File: config.mk
export PLATFORM = ihp-sg13g2
export DESIGN_NAME = fp_multiplier_pipe
export DESIGN_NICKNAME = d
export VERILOG_FILES = /design/src/rtl/fp_pkg.sv /design/src/rtl/fp_round_rne.sv /design/src/rtl/fp_multiplier_pipe.sv
export SDC_FILE = /design/constraint.sdc
export NUM_CORES = 2
export LEC_CHECK = 0
export BUFFER_PORTS_ARGS = -buffer_cell sg13g2_buf_4
export CORE_UTILIZATION = 40
export CTS_BUF_LIST = sg13g2_buf_4
export DETAILED_ROUTE_END_ITERATION = 10
export PLACE_DENSITY = 0.65
export SETUP_SLACK_MARGIN = 0.2
export SYNTH_ARGS = -nofsm -noshare
export SYNTH_HDL_FRONTEND = slang
export SYNTH_SLANG_ARGS = --single-unit
File: constraint.sdc
create_clock -name clk -period 3.9 [get_ports clk]
set_clock_uncertainty 0.2 [all_clocks]
set_input_delay 0.585 -clock clk [delete_from_list [all_inputs] [get_ports clk]]
set_output_delay 0.585 -clock clk [all_outputs]
set_load 0.05 [all_outputs]
File: src/rtl/fp_pkg.sv
// Shared floating-point types and constants for the FP ALU datapath (multiplier, adder).
package fp_pkg;

    typedef enum logic [2:0] {
        FP_ZERO,
        FP_NORM,
        FP_INF,
        FP_QNAN,
        FP_SNAN
    } fp_class_t;

    typedef struct packed {
        logic invalid;
        logic overflow;
        logic underflow;
        logic inexact;
    } fp_flags_t;

    function automatic int fp_bias(input int exp_w);
        return (1 << (exp_w - 1)) - 1;
    endfunction

    // Canonical quiet NaN: positive sign, all-ones exponent, fraction MSB set.
    function automatic logic [63:0] fp_qnan_bits(input int exp_w, input int man_w);
        return (((64'd1 << exp_w) - 64'd1) << man_w) | (64'd1 << (man_w - 1));
    endfunction

    function automatic logic [63:0] fp_inf_bits(input logic sign, input int exp_w, input int man_w);
        return ({63'd0, sign} << (exp_w + man_w)) | (((64'd1 << exp_w) - 64'd1) << man_w);
    endfunction

endpackage

File: src/rtl/fp_round_rne.sv
// Normalises a raw significand product and rounds it to nearest-even.
// Shared between the multiplier and adder pipelines.
module fp_round_rne
    import fp_pkg::*;
#(
    parameter  int EXP_W = 8,
    parameter  int MAN_W = 23,
    localparam int P_W   = 2 * MAN_W + 2,
    localparam int SE_W  = EXP_W + 2
) (
    input  logic [P_W-1:0]         sig,
    input  logic signed [SE_W-1:0] exp_in,
    output logic [MAN_W-1:0]       frac,
    output logic signed [SE_W-1:0] exp_out,
    output logic                   inexact
);

    logic [MAN_W-1:0]       kept;
    logic                   guard;
    logic                   sticky;
    logic                   round_up;
    logic [MAN_W+1:0]       rounded;
    logic signed [SE_W-1:0] exp_norm;

    always_comb begin
        // A set MSB means the product landed in [2,4): take one bit more off the bottom.
        if (sig[P_W-1]) begin
            kept     = sig[P_W-2 -: MAN_W];
            guard    = sig[MAN_W];
            sticky   = |sig[MAN_W-1:0];
            exp_norm = exp_in + SE_W'(1);
        end else begin
            kept     = sig[P_W-3 -: MAN_W];
            guard    = sig[MAN_W-1];
            sticky   = |sig[MAN_W-2:0];
            exp_norm = exp_in;
        end
        round_up = guard && (sticky || kept[0]);
        rounded  = {2'b01, kept} + (MAN_W + 2)'(round_up);
        exp_out  = rounded[MAN_W+1] ? exp_norm + SE_W'(1) : exp_norm;
        frac     = rounded[MAN_W+1] ? rounded[MAN_W:1] : rounded[MAN_W-1:0];
        inexact  = guard | sticky;
    end

endmodule

File: src/rtl/fp_multiplier_pipe.sv
// Three-stage IEEE-754 multiplier: decode, significand multiply, normalise/round/select.
// All stages advance together and freeze while the output is held by downstream.
module fp_multiplier_pipe
    import fp_pkg::*;
#(
    parameter  int EXP_W = 8,
    parameter  int MAN_W = 23,
    localparam int W     = 1 + EXP_W + MAN_W
) (
    input  logic         clk,
    input  logic         rst,
    input  logic         in_valid,
    output logic         in_ready,
    input  logic [W-1:0] in_a,
    input  logic [W-1:0] in_b,
    output logic         out_valid,
    input  logic         out_ready,
    output logic [W-1:0] out_result,
    output logic [3:0]   out_flags
);

    localparam int P_W  = 2 * MAN_W + 2;
    localparam int SE_W = EXP_W + 2;
    localparam logic signed [SE_W-1:0] BIAS     = SE_W'(fp_bias(EXP_W));
    localparam logic signed [SE_W-1:0] EXP_MAX  = SE_W'((1 << EXP_W) - 1);
    localparam logic signed [SE_W-1:0] EXP_ZERO = '0;
    localparam logic [W-1:0]           QNAN     = W'(fp_qnan_bits(EXP_W, MAN_W));
    localparam logic [W-1:0]           INF_POS  = W'(fp_inf_bits(1'b0, EXP_W, MAN_W));

    function automatic fp_class_t classify(input logic [EXP_W-1:0] e, input logic [MAN_W-1:0] f);
        if (e == '0) begin
            return FP_ZERO;
        end
        if (e == '1) begin
            if (f == '0) begin
                return FP_INF;
            end
            return f[MAN_W-1] ? FP_QNAN : FP_SNAN;
        end
        return FP_NORM;
    endfunction

    logic                   stall;
    logic [EXP_W-1:0]       a_exp, b_exp;
    logic signed [SE_W-1:0] exp_sum;

    logic                   s1_valid, s1_sign;
    fp_class_t              s1_a_class, s1_b_class;
    logic signed [SE_W-1:0] s1_exp;
    logic [MAN_W:0]         s1_sig_a, s1_sig_b;

    logic                   s2_valid, s2_sign;
    fp_class_t              s2_a_class, s2_b_class;
    logic signed [SE_W-1:0] s2_exp;
    logic [P_W-1:0]         s2_prod;

    logic [MAN_W-1:0]       rnd_frac;
    logic signed [SE_W-1:0] rnd_exp;
    logic                   rnd_inexact;
    logic [W-1:0]           res;
    fp_flags_t              flags;
    logic                   any_nan, any_snan, any_inf, any_zero, inf_zero;

    assign stall    = out_valid && !out_ready;
    assign in_ready = !stall;
    assign a_exp    = in_a[W-2 -: EXP_W];
    assign b_exp    = in_b[W-2 -: EXP_W];
    assign exp_sum  = $signed({2'b00, a_exp}) + $signed({2'b00, b_exp}) - BIAS;

    fp_round_rne #(.EXP_W(EXP_W), .MAN_W(MAN_W)) u_round (
        .sig     (s2_prod),
        .exp_in  (s2_exp),
        .frac    (rnd_frac),
        .exp_out (rnd_exp),
        .inexact (rnd_inexact)
    );

    // Special operands take priority over anything the rounder produced.
    always_comb begin
        any_nan  = (s2_a_class inside {FP_QNAN, FP_SNAN}) || (s2_b_class inside {FP_QNAN, FP_SNAN});
        any_snan = (s2_a_class == FP_SNAN) || (s2_b_class == FP_SNAN);
        any_inf  = (s2_a_class == FP_INF) || (s2_b_class == FP_INF);
        any_zero = (s2_a_class == FP_ZERO) || (s2_b_class == FP_ZERO);
        inf_zero = any_inf && any_zero;
        res           = {s2_sign, rnd_exp[EXP_W-1:0], rnd_frac};
        flags         = '0;
        flags.inexact = rnd_inexact;
        if (any_nan || inf_zero) begin
            res           = QNAN;
            flags         = '0;
            flags.invalid = inf_zero || any_snan;
        end else if (any_inf) begin
            res   = {s2_sign, INF_POS[W-2:0]};
            flags = '0;
        end else if (any_zero) begin
            res   = {s2_sign, {(W - 1){1'b0}}};
            flags = '0;
        end else if (rnd_exp >= EXP_MAX) begin
            res            = {s2_sign, INF_POS[W-2:0]};
            flags          = '0;
            flags.overflow = 1'b1;
            flags.inexact  = 1'b1;
        end else if (rnd_exp <= EXP_ZERO) begin
            res             = {s2_sign, {(W - 1){1'b0}}};
            flags           = '0;
            flags.underflow = 1'b1;
            flags.inexact   = 1'b1;
        end
    end

    always_ff @(posedge clk) begin
        if (rst) begin
            s1_valid   <= 1'b0;
            s2_valid   <= 1'b0;
            out_valid  <= 1'b0;
            out_result <= '0;
            out_flags  <= '0;
        end else if (!stall) begin
            s1_valid   <= in_valid;
            s1_sign    <= in_a[W-1] ^ in_b[W-1];
            s1_a_class <= classify(a_exp, in_a[MAN_W-1:0]);
            s1_b_class <= classify(b_exp, in_b[MAN_W-1:0]);
            s1_exp     <= exp_sum;
            s1_sig_a   <= (a_exp != '0) ? {1'b1, in_a[MAN_W-1:0]} : '0;
            s1_sig_b   <= (b_exp != '0) ? {1'b1, in_b[MAN_W-1:0]} : '0;
            s2_valid   <= s1_valid;
            s2_sign    <= s1_sign;
            s2_a_class <= s1_a_class;
            s2_b_class <= s1_b_class;
            s2_exp     <= s1_exp;
            s2_prod    <= P_W'(s1_sig_a) * P_W'(s1_sig_b);
            out_valid  <= s2_valid;
            out_result <= res;
            out_flags  <= flags;
        end
    end

endmodule

Word-level counts from Yosys, hierarchy flattened:

Index checks and enable logic that the tools add are counted.

* bitwise logic cells: 4
* multiplexer cells: 56
* add/sub/neg operators: 5
* multiply operators: 1
* $lt $le $gt $ge: 2
* equality and inequality tests: 8
* reductions and logical operators: 25

Operators with widths (count)
* 31-bit 2-to-1 mux: 4
* 3-bit 2-to-1 mux: 17
* 24-bit by 24-bit multiplier with 48-bit output: 1
* 24-bit 2-to-1 mux: 2
* 23-bit zero test: 2
* 23-bit 2-to-1 mux: 2
* 32-bit 2-to-1 mux: 1
* 1-bit 2-to-1 mux: 26
* 24-bit by 1-bit adder with 25-bit output: 1
* 23-bit OR reduction: 1
* 22-bit OR reduction: 1
* 10-bit by 2-bit adder with 10-bit output (second input constant): 2
* 10-bit 2-to-1 mux: 2
* 8-bit equality test (second input constant): 2
* 8-bit zero test: 2
* 8-bit nonzero test: 2
* 3-bit by 2-bit equality test with 1-bit output (second input constant): 4
* 10-bit by 9-bit >= comparator with 1-bit output (second input constant): 1
* 10-bit by 1-bit less-or-equal comparator with 1-bit output (second input constant): 1
* 9-bit by 7-bit subtractor with 10-bit output (second input constant): 1
* 8-bit by 8-bit adder with 9-bit output: 1
* 1-bit logical OR: 7
* 3-bit equality test (second input constant): 2
* 3-bit zero test: 2
* 9 further kinds: 14

* output and inout port bits: 38
* flip-flop bits (word level): 169
* input bits: 68
* word-level logic and storage cells: 119

Longest topological paths before layout:

* depth after elaboration: 12
* mapped depth: 40
* depth with buffers taken out: 27

Hierarchy:

Synthesis repeated with hierarchy kept, for this count alone.

* cell total of the unflattened synthesis: 5578
* area, all modules: 63597.6 µm²

Modules (own cells, without submodules)
* fp_multiplier_pipe: sequential area each 8279.1 µm², cells each 5384, times used 1, area each 61447.6 µm²
* fp_round_rne: sequential area each 0.0 µm², cells each 194, times used 1, area each 2150.0 µm²

Worst setup path after synthesis:

Ideal clock, no wire load.

* path kind: flip-flop to flip-flop
* start point: register s2_prod[23]
* end point: register out_result[5]
* period minus slack after synthesis: 4.294 ns
* arrival time: 3.976 ns
* setup slack: -0.394 ns
* cell stages (with the launch flop): 41
* setup time: 0.118 ns
* required time: 3.582 ns
* path buffers: 13
* cell sequence: dfrbpq_1 > buf_2 > and2_1 > buf_2 > and2_1 > buf_2 > and2_1 > buf_2 > and2_1 > buf_4 > nand2_1 > or3_1 > buf_4 > nor3_1 > and2_1 > buf_2 > and2_1 > buf_2 > (+5 left out) > a21oi_1 > nor2_1 > nand2b_1 > buf_2 > nor2_1 > and2_1 > buf_2 > nand4_1 > xor2_1 > nand2b_1 > buf_2 > inv_1 > nand2_1 > nor2_1 > nand2_1 > buf_4 > nor4_1 > a21o_1

* cells in the longest elaborated chain, start to end: 11
* elaborated cells between the ends (all ways): 14
* classes of those cells: add/sub: 1; order compare: 2; mux: 9; reduce/logical: 2

Ends and longest elaborated chain
* start, declared: line fp_multiplier_pipe.sv:55 `logic [P_W-1:0] s2_prod;`
* start signal, assigned: line fp_multiplier_pipe.sv:131 `s2_prod <= P_W'(s1_sig_a) * P_W'(s1_sig_b);`
* 23-bit 2-to-1 mux: line fp_round_rne.sv:27 `if (sig[P_W-1]) begin`
* 1-bit logical OR: line fp_round_rne.sv:38 `round_up = guard && (sticky || kept[0]);`
* 1-bit logical AND: line fp_round_rne.sv:38
* 24-bit by 1-bit adder with 25-bit output *: line fp_round_rne.sv:39 `rounded = {2'b01, kept} + (MAN_W + 2)'(round_up);`
* 10-bit 2-to-1 mux: line fp_round_rne.sv:40 `exp_out = rounded[MAN_W+1] ? exp_norm + SE_W'(1) : exp_norm;`
* 10-bit by 1-bit less-or-equal comparator with 1-bit output: line fp_multiplier_pipe.sv:103 `end else if (rnd_exp <= EXP_ZERO) begin`
* 31-bit 2-to-1 mux: line fp_multiplier_pipe.sv:103
* 31-bit 2-to-1 mux *: line fp_multiplier_pipe.sv:98 `end else if (rnd_exp >= EXP_MAX) begin`
* 31-bit 2-to-1 mux *: line fp_multiplier_pipe.sv:95 `end else if (any_zero) begin`
* 31-bit 2-to-1 mux *: line fp_multiplier_pipe.sv:92 `end else if (any_inf) begin`
* 32-bit 2-to-1 mux *: line fp_multiplier_pipe.sv:88 `if (any_nan || inf_zero) begin`
* end signal, assigned: line fp_multiplier_pipe.sv:133 `out_result <= res;`
* end, declared: line fp_multiplier_pipe.sv:18 `output logic [W-1:0] out_result,`

Mark *: on every way between the ends. The rest lies on a longest branch, timed or not.
A chain may end at the register's enable or synchronous reset.

Worst setup path in the final report:

* start point: register s1_sig_b[7]
* end point: register s2_prod[9]

* cells in the longest elaborated chain, start to end: 1

Ends and longest elaborated chain
* start, declared: line fp_multiplier_pipe.sv:50 `logic [MAN_W:0] s1_sig_a, s1_sig_b;`
* start signal, assigned: line fp_multiplier_pipe.sv:125 `s1_sig_b <= (b_exp != '0) ? {1'b1, in_b[MAN_W-1:0]} : '0;`
* 24-bit by 24-bit multiplier with 48-bit output: line fp_multiplier_pipe.sv:131

No other way between the ends.

==> results by group <==
Synth
  – Dominant combinational cell family by area after synthesis: simple AND/OR/NAND/NOR gates
  – Biggest area contributors in the synthesized netlist: sg13g2_xnor2_1, sg13g2_dfrbpq_1, sg13g2_nand2_1, sg13g2_o21ai_1, sg13g2_xor2_1
  – Compound-cell area share of the yosys netlist: 18.97%
  – Fraction of the yosys area taken by sequential cells: 13.28%
  – Yosys reg bits: 169
  – Per-instance average area after synthesis: 11.32 sq um
  – Count of mapped cells out of synthesis: 5507
  – Prevailing post-synth register cell: sg13g2_dfrbpq_1
  – Post-synthesis mux area share: 1.865%
  – Simple-gate share of the synthesized area: 30.01%
  – Cell variety after synth: 37
  – Ys Warns: 1
  – Post-synthesis cell area: 62350 sq um
  – Cell accounting for the most synthesized area: sg13g2_xnor2_1
  – Post-synthesis share of cell area spent on xor and xnor gates: 25.68%
  – Area share of the leading cell type in the synthesized netlist: 19.53%

Setup path
  – Worst path required time: 4.03 ns
  – Slowest stage cell on the critical path: sg13g2_dfrbpq_2
  – Endpoint arrival time on the critical path: 5.19 ns
  – Crit end category: register
  – Critical Path Source Type: register
  – Delay contributed by the slowest stage of the critical path: 0.21 ns
  – Type of the worst setup path: reg2reg
  – CP Max Fanout: 4
  – Cell repeated most along the worst path: sg13g2_buf_1

Global route
  – Total routing resource utilization after global routing: 10.54%
  – Global-route wire length before repair: 240700 um
  – Maximum number of pins on one net before global-route repair: 17
  – Number of antenna violations at the first check in global routing: 1
  – Overflow left after global routing: 0
  – Vias in the first global route: 39560

STA
  – Final WS setup: -1.163 ns
  – Hold violation count in the final report: 0
  – Final setup violating endpoints: 30
  – Final TNS setup: -19.25 ns
  – Maximum clock frequency: 197.5 MHz
  – Tcrit/Tclk final: 129.8%
  – Slew at the pin with the worst max-slew slack: 0.4934 ns
  – Final worst path period need: 5.063 ns
  – RSZ-0062 raised after global routing: yes
  – Worst rel slew slack: 80.32%
  – Final max-slew violation count: 0
  – Number of max-fanout violations in the final report: 1

Place
  – Placed insts: 7219
  – Number of port buffers: 105
  – Pre-CTS setup slack: -0.9149 ns
  – HPWL after DPL: 128200 um
  – Weighted congestion at the end of routability-driven global placement: 0.5039

Final layout
  – Number of nets in the layout: 7632
  – Number of inserted filler cells in the final layout: 9547
  – Diodes inserted: 0
  – Relative area change from synthesis to final layout: 28.56%
  – Fin cells: 7571
  – Share of post-route cells with drive strength above 1: 8.546%

Hold path
  – Worst hold-check path type: reg2reg

Clock tree
  – Worst-skew pair later-pin latency: 0.46 ns
  – Number of buffers created by CTS: 49
  – Deepest clock path buffer count: 3
  – Clk pin slew, worst setup/hold paths: 0.06 ns
  – Clock root cell: sg13g2_buf_4
  – Number of H-tree levels: 5
  – Sink count of the clock tree: 169
  – TritonCTS clock tree: built

Routing
  – Number of DRC violations after detailed routing: 0
  – Wire length per cell after detailed routing: 20.29 um
  – Number of vias in the routed layout: 41100
  – Count of TritonRoute iterations in the first routing pass: 5
  – Final wirelength: 153600 um
  – Number of violations reported at the end of detailed-routing iteration 0: 2183
  – Detail Route Antenna Nets: 0
  – Vias per cell: 5.429

Run status
  – Run status: complete, but fails checks
  – Violated checks: fanout limit, setup timing

Die
  – Area of the core region: 154900 sq um
  – Die Outline Area: 184700 sq um
  – Tap cell instance count: 0
  – Die outline width: 429.8 um
  – Initial cell density of the core: 40.25%
  – # IOs: 106
  – Vertical die dimension: 429.8 um
  – Row Count: 104

Job
  – Maximum Capacitance Violations: 0
==> worst paths after layout <==
check | depth (start not counted) | end | start | slack, ns
setup / recovery | 55 | s2_prod[9] | s1_sig_b[7] | -1.16
hold / removal | 2 | s2_b_class[2] | s1_b_class[2] | 0.09
setup reg to reg | 55 | s2_prod[9] | s1_sig_b[7] | -1.16
hold reg to reg | 2 | s2_b_class[2] | s1_b_class[2] | 0.09
==> timing repair <==
item	in CTS	in global routing
pin swaps	197	56
resized for setup	146	56
setup endpoints to repair	55	64
setup buffers	237	56
endpoints found under the hold margin	0	1
cloned	0	0
hold buffers	0	1
==> cells in the mapped netlist, types with 14 or more instances <==
cell             number
sg13g2_a21o_1       114
sg13g2_a21oi_1      312
sg13g2_a221oi_1      44
sg13g2_a22oi_1      171
sg13g2_and2_1       191
sg13g2_and3_1        25
sg13g2_and4_1        20
sg13g2_buf_1        332
sg13g2_buf_2        120
sg13g2_buf_4         52
sg13g2_buf_8         45
sg13g2_dfrbpq_1     169
sg13g2_inv_1        173
sg13g2_mux2_1        62
sg13g2_nand2_1      987
sg13g2_nand2b_1     103
sg13g2_nand3_1       87
sg13g2_nand3b_1      14
sg13g2_nand4_1      108
sg13g2_nor2_1       340
sg13g2_nor2b_1       72
sg13g2_nor3_1        67
sg13g2_nor4_1        36
sg13g2_o21ai_1      551
sg13g2_or2_1        157
sg13g2_or3_1         31
sg13g2_xnor2_1      839
sg13g2_xor2_1       264
==> layout by cell type (no fill, tap or decap), types with 87 or more instances in the layout <==
cell and instances:
sg13g2_buf_1 1897, sg13g2_buf_4 196, sg13g2_tiehi 169, sg13g2_xor2_1 264, sg13g2_xnor2_1 839, sg13g2_nand3_1 87
sg13g2_or2_1 157, sg13g2_buf_8 107, sg13g2_inv_1 181, sg13g2_and2_1 184, sg13g2_o21ai_1 551, sg13g2_a22oi_1 171
sg13g2_nor2_1 334, sg13g2_a21o_1 114, sg13g2_nand2_1 968, sg13g2_dfrbpq_1 154, sg13g2_nand2b_1 103, sg13g2_a21oi_1 285
sg13g2_buf_2 231, sg13g2_nand4_1 108
==> stage by stage <==
step                      hold slack, ns  cell area (sq um)  util [%]
after detailed placement         0.07660              76190     49.18
after CTS                        0.01127              79450     51.29
final                            0.08564              80160     51.74
after global placement           0.07284              76180     49.17
after floorplan                  0.06210              63930         -
after global routing             0.01103              80160     51.74
==> routing by layer <==
layer   vias to the layer above  share of wire, %  wire, um  track usage, %
Metal1                    22160                 -         -               -
Metal2                    17790                52     79450           25.35
Metal3                     1137                43     66340           17.20
Metal4                       15               5.0      7746          0.3433
Metal5                        -             0.051        79               0
==> sequential cells by signal, summed over array words and instances, names as in the netlist <==
name	flops
out_result	32
s2_valid	1
s1_exp	10
s1_sign	1
out_flags	4
s1_valid	1
s2_a_class	3
s1_sig_b	24
s2_prod	48
s2_b_class	3
s2_sign	1
s1_sig_a	24
s1_a_class	3
s2_exp	10
s1_b_class	3
out_valid	1
==> cells by family after synthesis <==
family,Yosys count
buffers and inverters,724
other,1
AOI/OAI and AO/OA,1196
DFF,169
xor gates and xnor gates,1103
and+or+nand+nor,2251
muxes,63
==> area by class of cell <==
cell class / instances / area (sq um) / share of cell area, %
clock buffer: 49 / 711.2 / 0.8873
inverter: 173 / 943.5 / 1.177
multi-input combinational: 4613 / 48120 / 60.02
clock inverter: 9 / 48.99 / 0.06111
tie: 169 / 1227 / 1.530
timing repair buffer: 2389 / 20810 / 25.96
sequential: 169 / 8306 / 10.36
==> critical path: cells and delay by family, from the launching register on <==
kind / cells / cell delay (ns)
compound gates: 2 / 0.28
xor+xnor: 4 / 0.53
buf+inv: 44 / 3.18
flops: 1 / 0.21
mux: 2 / 0.22
simple gates: 3 / 0.32
Power is not shown: default switching activity piles up to over one toggle a cycle in this logic, so the estimate is an artifact.
